==> src/rtl/systolic_feeder.sv <==
// Input-side tile sequencer for the systolic array: buffers one weight tile and one
// data tile from valid/ready streams, then plays weights out followed by skewed data.
module systolic_feeder #(
    parameter int unsigned DEPTH     = 4,
    parameter int unsigned BIT_WIDTH = 8,
    parameter int unsigned MAX_ROWS  = 8
) (
    input  logic                            clk,
    input  logic                            rst_n,
    input  logic                            start,
    input  logic [$clog2(MAX_ROWS+1)-1:0]   n_rows,
    input  logic                            wt_valid,
    output logic                            wt_ready,
    input  logic [BIT_WIDTH*DEPTH-1:0]      wt_in,
    input  logic                            data_valid,
    output logic                            data_ready,
    input  logic [BIT_WIDTH*DEPTH-1:0]      data_in,
    output logic                            control,
    output logic [BIT_WIDTH*DEPTH-1:0]      wt_arr,
    output logic [BIT_WIDTH*DEPTH-1:0]      data_arr,
    output logic                            busy,
    output logic                            done
);

    localparam int unsigned DW = BIT_WIDTH * DEPTH;
    localparam int unsigned NW = $clog2(MAX_ROWS + 1);
    localparam int unsigned CW = $clog2(MAX_ROWS + DEPTH + 1);
    localparam int unsigned KW = (DEPTH > 1) ? $clog2(DEPTH) : 1;
    localparam int unsigned RW = (MAX_ROWS > 1) ? $clog2(MAX_ROWS) : 1;

    typedef enum logic [2:0] {
        IDLE   = 3'd0,
        FILL_W = 3'd1,
        FILL_D = 3'd2,
        SEND_W = 3'd3,
        SEND_D = 3'd4,
        DONE   = 3'd5
    } state_t;

    state_t          state_q, state_d;
    logic [CW-1:0]   cnt_q, cnt_d;
    logic [NW-1:0]   n_q, n_d;
    logic [DW-1:0]   wbuf_q [DEPTH];
    logic [DW-1:0]   wbuf_d [DEPTH];
    logic [DW-1:0]   dbuf_q [MAX_ROWS];
    logic [DW-1:0]   dbuf_d [MAX_ROWS];

    logic            control_q, control_d;
    logic [DW-1:0]   wt_arr_q, wt_arr_d;
    logic [DW-1:0]   data_arr_q, data_arr_d;
    logic            wt_ready_q, wt_ready_d;
    logic            data_ready_q, data_ready_d;
    logic            busy_q, busy_d;
    logic            done_q, done_d;

    logic            skew_en;
    logic [CW-1:0]   t_sel;
    logic [RW-1:0]   rix;

    always_comb begin
        state_d    = state_q;
        cnt_d      = cnt_q;
        n_d        = n_q;
        wbuf_d     = wbuf_q;
        dbuf_d     = dbuf_q;
        control_d  = 1'b0;
        wt_arr_d   = '0;
        data_arr_d = '0;
        done_d     = 1'b0;
        skew_en    = 1'b0;
        t_sel      = '0;
        rix        = '0;

        case (state_q)
            IDLE: begin
                if (start && (n_rows != '0)) begin
                    n_d     = (n_rows > NW'(MAX_ROWS)) ? NW'(MAX_ROWS) : n_rows;
                    cnt_d   = '0;
                    state_d = FILL_W;
                end
            end
            FILL_W: begin
                if (wt_valid && wt_ready_q) begin
                    wbuf_d[KW'(cnt_q)] = wt_in;
                    if (cnt_q == CW'(DEPTH - 1)) begin
                        cnt_d   = '0;
                        state_d = FILL_D;
                    end else begin
                        cnt_d = cnt_q + CW'(1);
                    end
                end
            end
            FILL_D: begin
                if (data_valid && data_ready_q) begin
                    dbuf_d[RW'(cnt_q)] = data_in;
                    if (cnt_q == CW'(n_q) - CW'(1)) begin
                        cnt_d     = '0;
                        state_d   = SEND_W;
                        control_d = 1'b1;
                        wt_arr_d  = wbuf_q[0];
                    end else begin
                        cnt_d = cnt_q + CW'(1);
                    end
                end
            end
            SEND_W: begin
                if (cnt_q == CW'(DEPTH - 1)) begin
                    cnt_d   = '0;
                    state_d = SEND_D;
                    skew_en = 1'b1;
                end else begin
                    cnt_d     = cnt_q + CW'(1);
                    control_d = 1'b1;
                    wt_arr_d  = wbuf_q[KW'(cnt_q + CW'(1))];
                end
            end
            SEND_D: begin
                if (cnt_q == CW'(n_q) + CW'(DEPTH) - CW'(2)) begin
                    cnt_d   = '0;
                    state_d = DONE;
                    done_d  = 1'b1;
                end else begin
                    cnt_d   = cnt_q + CW'(1);
                    skew_en = 1'b1;
                    t_sel   = cnt_q + CW'(1);
                end
            end
            DONE: begin
                state_d = IDLE;
            end
            default: begin
                state_d = IDLE;
            end
        endcase

        // Output registers look one cycle ahead: lane j shows row (t - j) of the buffer.
        if (skew_en) begin
            for (int unsigned j = 0; j < DEPTH; j++) begin
                if ((t_sel >= CW'(j)) && ((t_sel - CW'(j)) < CW'(n_q))) begin
                    rix = RW'(t_sel - CW'(j));
                    data_arr_d[j*BIT_WIDTH +: BIT_WIDTH] = dbuf_q[rix][j*BIT_WIDTH +: BIT_WIDTH];
                end
            end
        end

        wt_ready_d   = (state_d == FILL_W);
        data_ready_d = (state_d == FILL_D);
        busy_d       = (state_d != IDLE);
    end

    always_ff @(posedge clk) begin
        if (!rst_n) begin
            state_q      <= IDLE;
            cnt_q        <= '0;
            n_q          <= '0;
            control_q    <= 1'b0;
            wt_arr_q     <= '0;
            data_arr_q   <= '0;
            wt_ready_q   <= 1'b0;
            data_ready_q <= 1'b0;
            busy_q       <= 1'b0;
            done_q       <= 1'b0;
        end else begin
            state_q      <= state_d;
            cnt_q        <= cnt_d;
            n_q          <= n_d;
            control_q    <= control_d;
            wt_arr_q     <= wt_arr_d;
            data_arr_q   <= data_arr_d;
            wt_ready_q   <= wt_ready_d;
            data_ready_q <= data_ready_d;
            busy_q       <= busy_d;
            done_q       <= done_d;
        end
    end

    // Tile buffers carry no reset; their contents are only read after being written.
    always_ff @(posedge clk) begin
        wbuf_q <= wbuf_d;
        dbuf_q <= dbuf_d;
    end

    assign control    = control_q;
    assign wt_arr     = wt_arr_q;
    assign data_arr   = data_arr_q;
    assign wt_ready   = wt_ready_q;
    assign data_ready = data_ready_q;
    assign busy       = busy_q;
    assign done       = done_q;

endmodule

==> config.mk <==
export PLATFORM = ihp-sg13g2
export DESIGN_NAME = systolic_feeder
export DESIGN_NICKNAME = d
export VERILOG_FILES = /design/src/rtl/systolic_feeder.sv
export SDC_FILE = /design/constraint.sdc
export NUM_CORES = 1
export LEC_CHECK = 0
export BUFFER_PORTS_ARGS = -buffer_cell sg13g2_buf_1
export CORE_UTILIZATION = 50
export DETAILED_ROUTE_END_ITERATION = 10
export PLACE_DENSITY_LB_ADDON = 0.15
export SETUP_SLACK_MARGIN = 0.4
export SYNTH_ARGS = -nofsm -noshare
export SYNTH_HDL_FRONTEND = slang
export SYNTH_SLANG_ARGS = --single-unit
==> constraint.sdc <==
create_clock -name clk -period 3.9 [get_ports clk]
set_clock_uncertainty 0.15 [all_clocks]
set_input_delay 0.78 -clock clk [delete_from_list [all_inputs] [get_ports clk]]
set_output_delay 0.78 -clock clk [all_outputs]
set_load 0.03 [all_outputs]
==> results.toml, run 1 <==
[sta]
hold_viol = 0
period_needed_ps = 2610
drv_fanout = 1
final_min_period_over_clock_period_pct = 66.92
worstMarginPinSlew_ps = 678.0
drv_slew = 0
setup_viol = 0
fin_setup_tns_ps = 0
maxSlewHeadroom_pct = 72.96
rsz0062_at_grt = "no"
fmax_mhz = 383.2

[power_and_ir_drop]
intPower_mw = 9.787
power_density_nw_per_um2 = 249.5
switchingPower_mw = 1.676
switching_share_pct = 14.62
finalPower_mw = 11.47
p_leak_nw = 2204
pwr-share-seq_pct = 58.4
peakVddDrop_mv = 4.419
pwr-share-clk_pct = 38.9
pwr-share-comb_pct = 2.7

[setup_path]
cp_slowest_cell = "o21ai_1"
worst-path-buf-inv = 3
worstSetupPathType = "register to register"
crit_path_max_incr_delay_ps = 550
path_cells = "buf_1, xor2_1, o21ai_1, o21ai_1, buf_1, and2_1, buf_1, a21oi_1, o21ai_1, nor3_2"
cp-start-kind = "register"
cp_top_family = "compound AO/OA/AOI/OAI gates"
end_kind = "register"
worstPathArrival_ps = 2630
required_ps = 3920
cp_max_fo = 8

[clocking]
cts_sinks = 464
cts_setup_buffers = 0
numCtsBuffers = 75
cts-root-buf = "buf_16"
cts_resized = 0
insertion_delay_ps = 320
cts_tree = "done"
postCtsHoldBufs = 0
clkTransAtPathRegs_ps = 20
htreeDepth = 4
clk_path_buf_depth = 3

[place]
port_buffers = 141
dp_hpwl_um = 50760
gp_congestion = 0.4721

[grt]
antenna_found_initial = 0
grt_use_total_pct = 8.949
grt_pass1_wl_um = 104600
grt_pass1_vias = 14860
grt_max_degree = 17
grt.overflow.total = 0

[drt]
via_per_inst = 5.814
wl_um = 67080
vias = 13510
dr.first_iter.drc_count = 525
drc = 0
routed-wl-metal3_um = 31200
dr_wl_metal4_um = 896
ant_nets = 0
first_pass_iters = 4
wire_per_inst_um = 28.88
drt-metal2-wl_um = 34970

[logic_synthesis]
yosysUniqueCellTypes = 35
synth_seq_cells = 464
synth_warnings = 1
yosysSeqAreaShare_pct = 58.78
synth.most_common_cell = "dfrbpq_1"
synth_flop_cell = "dfrbpq_1"
syn_area_per_cell_um2 = 23.14
synth_cells = 1671
netlist_top_cells_area = "dfrbpq_1, mux2_1, mux4_1"
synth_common_cells = "dfrbpq_1, mux2_1, o21ai_1"
synth_top_area_share_pct = 58.78
synth_area_um2 = 38670
synth_top_area_cell = "dfrbpq_1"

[final_layout]
n_antenna_cell = 0
regArea_um2 = 22730
area_delta_synth_final_pct = 18.82
layout-drive-gt1-share_pct = 4.348
fillCellCount = 3722
nets = 2392
multiInputGateArea_um2 = 13980

[floorplan]
core_area_um2 = 76560
start_util_pct = 50.51
die_x_um = 313.1
std_cell_rows = 73
die_area_um2 = 98040
ioPinCount = 142
n_tap_cell = 0
die_h_um = 313.1

[run]
cap_violations = 0

[hold_path]
min_path_type = "register to register"

[outcome]
violations = "fanout limit"
status = "complete, but fails checks"
tightest hold or removal path, stage by stage (launching register included):
cell and delay, ps:
dfrbpq_1 180, inv_1 40, a221oi_1 60
layer usage:
metal,global-route usage [%],share of wire (%),up-vias
Metal4,0.1124,1.3,2
Metal1,-,-,7152
Metal2,21.09,52,6229
Metal3,15.13,47,124
Metal5,0,0.028,-
sequential cells by signal (all words and copies together), names as in the netlist:
name        flops
n_q             4
wt_arr         32
dbuf_q        256
done            1
wt_ready        1
wbuf_q        128
data_ready      1
busy            1
cnt_q           4
state_q         3
control         1
data_arr       32
path summary, 6_finish.rpt:
kind                         start                       to  slack [ps]  cells past startpoint
max          cnt_q[3]$_SDFFE_PN0P_  data_arr[26]$_SDFF_PN0_        1290                     10
min          dbuf_q[230]$_DFFE_PP_   data_arr[6]$_SDFF_PN0_         160                      2
max reg2reg  cnt_q[3]$_SDFFE_PN0P_  data_arr[26]$_SDFF_PN0_        1290                     10
min reg2reg  dbuf_q[230]$_DFFE_PP_   data_arr[6]$_SDFF_PN0_         160                      2
kinds of logic (layout without fill, tap and decap cells):
group | count (synthesis) | count (layout) | synth area share (%)
other | 1 | 464 | 0.01877
and+or+nand+nor | 304 | 304 | 6.836
DFF | 464 | 464 | 58.78
xor gates and xnor gates | 10 | 10 | 0.3754
AOI/OAI and AO/OA | 252 | 252 | 6.642
buffers and inverters | 200 | 389 | 5.049
muxes | 440 | 440 | 22.30
power groups by stage:
stage / sequential, mW / clock (mW) / combinational [mW]
after floorplan: 6.73 / 0 / 0.239
after global placement: 6.74 / 0 / 0.299
after detailed placement: 6.75 / 0 / 0.303
after CTS: 6.70 / 4.50 / 0.305
after global routing: 6.70 / 4.68 / 0.349
final: 6.70 / 4.46 / 0.311
final cells by class:
type	count	area share, %
Sequential cell	464	49.47
Multi-Input combinational cell	1006	30.43
Clock buffer	81	7.996
Tie cell	464	7.329
Timing Repair Buffer	285	4.501
Inverter	23	0.2764
cell usage in the layout (no fill, tap or decap):
cell type	instances
dfrbpq_1	464
tiehi	464
mux2_1	408
buf_1	285
o21ai_1	90
nor2_1	85
buf_16	81
nand2_1	69
a22oi_1	68
a21oi_1	61
and2_1	47
mux4_1	32
inv_1	22
a221oi_1	22
nand3_1	17
nor2b_1	15
nor3_2	13
nand2b_1	12
nor3_1	11
a21o_1	10
or2_1	8
xnor2_1	7
nand4_1	7
nand3b_1	6
nor4_1	5
xor2_1	3
nand2_2	3
nor2_2	2
and3_1	2
and4_1	2
inv_2	1
a21oi_2	1
metrics by stage:
stage / std cells / cell area [µm²] / setup WS [ps] / hold slack, ps / util [%]
floorplan: 2134 / 42030 / 2083 / 127.8 / -
global placement: 2242 / 42280 / 1251 / 154.1 / 55.22
detailed placement: 2242 / 42280 / 1229 / 158.4 / 55.22
CTS: 2323 / 45950 / 1289 / 141.6 / 60.02
global route: 2323 / 45950 / 1061 / 162.2 / 60.02
finish: 2323 / 45950 / 1290 / 158.6 / 60.02
No activity file was read; power rests on OpenSTA's default activity.
==> run 2, diff against run 1 <==
==> constraint.sdc (replaced) <==
create_clock -name clk -period 2.4 [get_ports clk]
set_clock_uncertainty 0.15 [all_clocks]
set_input_delay 0.48 -clock clk [delete_from_list [all_inputs] [get_ports clk]]
set_output_delay 0.48 -clock clk [all_outputs]
set_load 0.03 [all_outputs]
==> results.toml, run 2 (same netlist as run 1, synthesis figures left out) <==
[outcome]
status = "complete, but fails checks"
violations = "fanout limit"

[sta]
period_needed_ps = 1899
maxSlewHeadroom_pct = 84.39
final_min_period_over_clock_period_pct = 79.13
fmax_mhz = 526.5
setup_viol = 0
whs_ps = 155.8
rsz0062_at_grt = "yes"
drv_slew = 0
fin_setup_tns_ps = 0
hold_viol = 0
drv_fanout = 1
worstMarginPinSlew_ps = 391.3

[final_layout]
finalInstanceArea_um2 = 46460
final_cell_mix = "dfrbpq_1, tiehi, mux2_1, buf_1, o21ai_1"
layout-drive-gt1-share_pct = 6.424
largest-register = "dbuf_q"
n_antenna_cell = 0
largest_registers = "dbuf_q: 256 flops, wbuf_q: 128 flops"
nets = 2435
largest_reg_flops = 256
area_delta_synth_final_pct = 20.14

[drt]
ant_nets = 0
dr_wl_metal4_um = 1361
wl_um = 70060
vias = 13730
first_pass_iters = 4
via_per_inst = 5.804
routed-wl-metal3_um = 31760
top_layer = "Metal4"
wire_per_inst_um = 29.61
drc = 0
dr.first_iter.drc_count = 665
drt-metal2-wl_um = 36930

[clocking]
htreeDepth = 4
cts-root-buf = "buf_16"
numCtsBuffers = 75
clkTransAtPathRegs_ps = 20
cts_tree = "done"
cts_sinks = 464
clk_path_buf_depth = 3
insertion_delay_ps = 310

[setup_path]
cp-start-kind = "register"
end_kind = "register"
required_ps = 2410
worstPathArrival_ps = 1910
worstSetupPathType = "register to register"
cp_max_fo = 8

[floorplan]
start_util_pct = 50.51
ioPinCount = 142
die_area_um2 = 98040
die_h_um = 313.1
die_x_um = 313.1
std_cell_rows = 73
core_area_um2 = 76560
n_tap_cell = 0

[grt]
grt_pass1_vias = 14770
grt_max_degree = 17
grt_pass1_wl_um = 107200
grt_use_total_pct = 9.278
grt.overflow.total = 0
antenna_found_initial = 0

[place]
placed_cell_area_um2 = 42620
port_buffers = 141
dp_hpwl_um = 52600
gp_congestion = 0.4923

[power_and_ir_drop]
switching_share_pct = 14.68
pwr-share-clk_pct = 38.9
pwr-share-seq_pct = 58.3
finalPower_mw = 18.65
intPower_mw = 15.91
peakVddDrop_mv = 22.60
switchingPower_mw = 2.738
power_density_nw_per_um2 = 401.4
p_leak_nw = 2171
pwr-share-comb_pct = 2.8

[run]
cap_violations = 0

[hold_path]
min_path_type = "register to register"
[run 2: path summary, 6_finish.rpt]
| check | start | to | slack, ps | cells past startpoint |
|---|---|---|---|---|
| setup / recovery | n_q[1]$_SDFFE_PN0P_ | data_arr[5]$_SDFF_PN0_ | 500 | 10 |
| setup reg to reg | n_q[1]$_SDFFE_PN0P_ | data_arr[5]$_SDFF_PN0_ | 500 | 10 |
| hold / removal | dbuf_q[230]$_DFFE_PP_ | data_arr[6]$_SDFF_PN0_ | 160 | 2 |
| hold reg to reg | dbuf_q[230]$_DFFE_PP_ | data_arr[6]$_SDFF_PN0_ | 160 | 2 |
[run 2: repair_timing]
item | CTS | global route
pin swaps | 3 | 1
hold buffers | 0 | 0
setup endpoints to repair | 94 | 107
gates resized for setup | 6 | 14
setup buffers | 5 | 7
[run 2: power groups by stage]
stage          sequential (mW)  clock (mW)  combinational, mW
2_1_floorplan             10.9           0              0.389
3_3_place_gp              11.0           0              0.487
3_5_place_dp              11.0           0              0.495
4_1_cts                   10.9        7.33              0.500
5_1_grt                   10.9        7.62              0.571
6_report                  10.9        7.26              0.513
[run 2: area by class of cell]
| cell class | instances | area (µm²) |
|---|---|---|
| Clock buffer | 81 | 3674 |
| Tie cell | 464 | 3368 |
| Inverter | 23 | 127.0 |
| Multi-Input combinational cell | 1006 | 14010 |
| Sequential cell | 464 | 22730 |
| Timing Repair Buffer | 328 | 2556 |
| Fill cell | 3725 | 30100 |
[run 2: per-layer routing]
layer / track usage, % / vias to the layer above
Metal3: 15.19 / 197
Metal4: 0.1729 / 0
Metal5: 0 / -
Metal2: 22.43 / 6286
Metal1: - / 7250
[run 2: through the flow]
step	instances	setup slack, ps	utilization (%)
3_5_place_dp	2273	174.7	55.67
3_3_place_gp	2273	170.2	55.67
4_1_cts	2359	398.9	60.58
6_report	2366	500.8	60.69
2_1_floorplan	2134	837.3	-
5_1_grt	2366	369.9	60.69
[run 2: critical path, cell delays in order (launching register included)]
cell,delay (ps)
dfrbpq_1,250
buf_1,160
and2_1,130
a221oi_1,90
o21ai_1,100
and2_2,190
buf_2,110
buf_1,140
and2_1,200
o21ai_1,100
nor3_2,120
==> run 3, diff against run 2 <==
==> constraint.sdc (replaced) <==
create_clock -name clk -period 1.6 [get_ports clk]
set_clock_uncertainty 0.15 [all_clocks]
set_input_delay 0.32 -clock clk [delete_from_list [all_inputs] [get_ports clk]]
set_output_delay 0.32 -clock clk [all_outputs]
set_load 0.03 [all_outputs]
==> results.toml, run 3 (same netlist as run 1, synthesis figures left out) <==
[grt]
grt_max_degree = 17
antenna_found_initial = 0
grt.overflow.total = 0
grt_use_total_pct = 9.506
grt_pass1_wl_um = 110300
grt_pass1_vias = 15280

[drt]
first_pass_iters = 4
ant_nets = 0
via_per_inst = 5.762
vias = 14320
wire_per_inst_um = 29.13
drc = 0
dr.first_iter.drc_count = 610
wl_um = 72420

[final_layout]
final_cell_mix = "tiehi, dfrbpq_1, mux2_1, buf_1, buf_16"
final_common_cell = "tiehi"
finalNonFillerCells = 2486
largest_registers = "dbuf_q: 256 flops, wbuf_q: 128 flops"
n_antenna_cell = 0
layout-drive-gt1-share_pct = 15.33
largest-register = "dbuf_q"
fin_util_pct = 66.53
finalInstanceArea_um2 = 50940
area_delta_synth_final_pct = 31.71
largest_reg_flops = 256
nets = 2555

[power_and_ir_drop]
finalPower_mw = 28.04
pwr-share-comb_pct = 3.1
peakVddDrop_mv = 9.720
intPower_mw = 23.93
pwr-share-clk_pct = 38.7
switching_share_pct = 14.67
pwr-share-seq_pct = 58.2
p_leak_nw = 2021
power_density_nw_per_um2 = 550.6
switchingPower_mw = 4.114

[floorplan]
die_x_um = 313.1
ioPinCount = 142
std_cell_rows = 73
die_h_um = 313.1
start_util_pct = 50.51
die_area_um2 = 98040
core_area_um2 = 76560
n_tap_cell = 0

[sta]
drv_slew = 0
period_needed_ps = 1701
worstMarginPinSlew_ps = 295.6
rsz0062_at_grt = "yes"
setup_slack_ps = -100.8
hold_viol = 0
maxSlewHeadroom_pct = 88.21
fmax_mhz = 588.0
setup_viol = 57
final_min_period_over_clock_period_pct = 106.3
drv_fanout = 1

[setup_path]
crit_top_cell = "o21ai_1"
worstPathArrival_ps = 1720
end_kind = "register"
cp_max_fo = 8
path_cells = "xor2_1, o21ai_1, o21ai_1, buf_1, nand3_1, buf_1, o21ai_1, nand3_1, buf_8, a221oi_1"
crit_path_max_incr_delay_ps = 200
cp-start-kind = "register"
required_ps = 1620
worstSetupPathType = "register to register"
r2r_slack_ps = -100
cp_slowest_cell = "dfrbpq_2"

[clocking]
clkTransAtPathRegs_ps = 20
postCtsHoldBufs = 0
cts_tree = "done"
clk_path_buf_depth = 3
insertion_delay_ps = 320
htreeDepth = 4
numCtsBuffers = 75
cts-root-buf = "buf_16"
cts_sinks = 464

[place]
dpl.cell_count = 2332
placed_cell_area_um2 = 44220
dp_hpwl_um = 52220
dp_slack_ps = -105.6
gp_congestion = 0.4892
port_buffers = 141

[run]
cap_violations = 0

[hold_path]
min_path_type = "input port to register"

[outcome]
status = "complete, but fails checks"
violations = "fanout limit, setup timing"
run 3: changes by cell type in the layout (fill, tap and decap cells not counted), moves of 10 or more:
| cell | previous run | this run |
|---|---|---|
| nand2_1 | 67 | 57 |
| buf_8 | 4 | 76 |
| dfrbpq_1 | 464 | 454 |
| dfrbpq_2 | 0 | 10 |
| nand2_2 | 5 | 15 |
| nor2_1 | 84 | 63 |
| buf_2 | 33 | 68 |
| buf_1 | 284 | 235 |
| buf_16 | 81 | 135 |
| nor2_2 | 3 | 24 |
run 3: path summary, 6_finish.rpt:
check / from / end / depth (start not counted)
hold / removal: rst_n / wt_ready$_SDFF_PN0_ / 2
setup reg to reg: n_q[3]$_SDFFE_PN0P_ / data_arr[6]$_SDFF_PN0_ / 10
setup / recovery: n_q[3]$_SDFFE_PN0P_ / data_arr[6]$_SDFF_PN0_ / 10
hold reg to reg: wbuf_q[23]$_DFFE_PP_ / wbuf_q[23]$_DFFE_PP_ / 1
run 3: worst max-delay path: cells and delay by family (launching register included):
kind / cells / cell delay (ps)
AOI/OAI and AO/OA: 4 / 430
buffers and inverters: 3 / 360
and+or+nand+nor: 2 / 260
DFF: 1 / 200
xor gates and xnor gates: 1 / 160
run 3: cell type report:
type                    count  area (µm²)
fillers                  3395       25620
flip-flops and latches    464       22750
multi-input cells        1006       14220
repair buffers            448        6782
clock buffers              81        3674
tie cells                 464        3368
inverters                  23       139.7
run 3: metrics by stage:
stage                     hold slack, ps  TNS, ps
after CTS                          25.20   -807.9
final                              76.80    -2454
after global placement             138.8   -210.4
after detailed placement           153.5    -2122
after global routing               38.71    -7940
after floorplan                    127.8        0
run 3: layer usage:
layer | GRT usage [%] | wire [µm] | up-vias
Metal5 | 0 | 16 | -
Metal3 | 15.25 | 31730 | 200
Metal1 | - | - | 7498
Metal2 | 23.53 | 39490 | 6623
Metal4 | 0.02161 | 1187 | 3
run 3: power groups by stage:
stage / sequential (mW) / combinational (mW) / clock (mW)
after global routing: 16.3 / 0.947 / 11.4
after CTS: 16.3 / 0.814 / 11.0
after global placement: 16.4 / 0.766 / 0
after detailed placement: 16.4 / 0.781 / 0
after floorplan: 16.4 / 0.597 / 0
final: 16.3 / 0.857 / 10.9
run 3: timing repair:
item	in CTS	in global routing
setup endpoints to repair	476	486
setup buffers	52	21
pin swaps	75	33
resized for setup	177	111
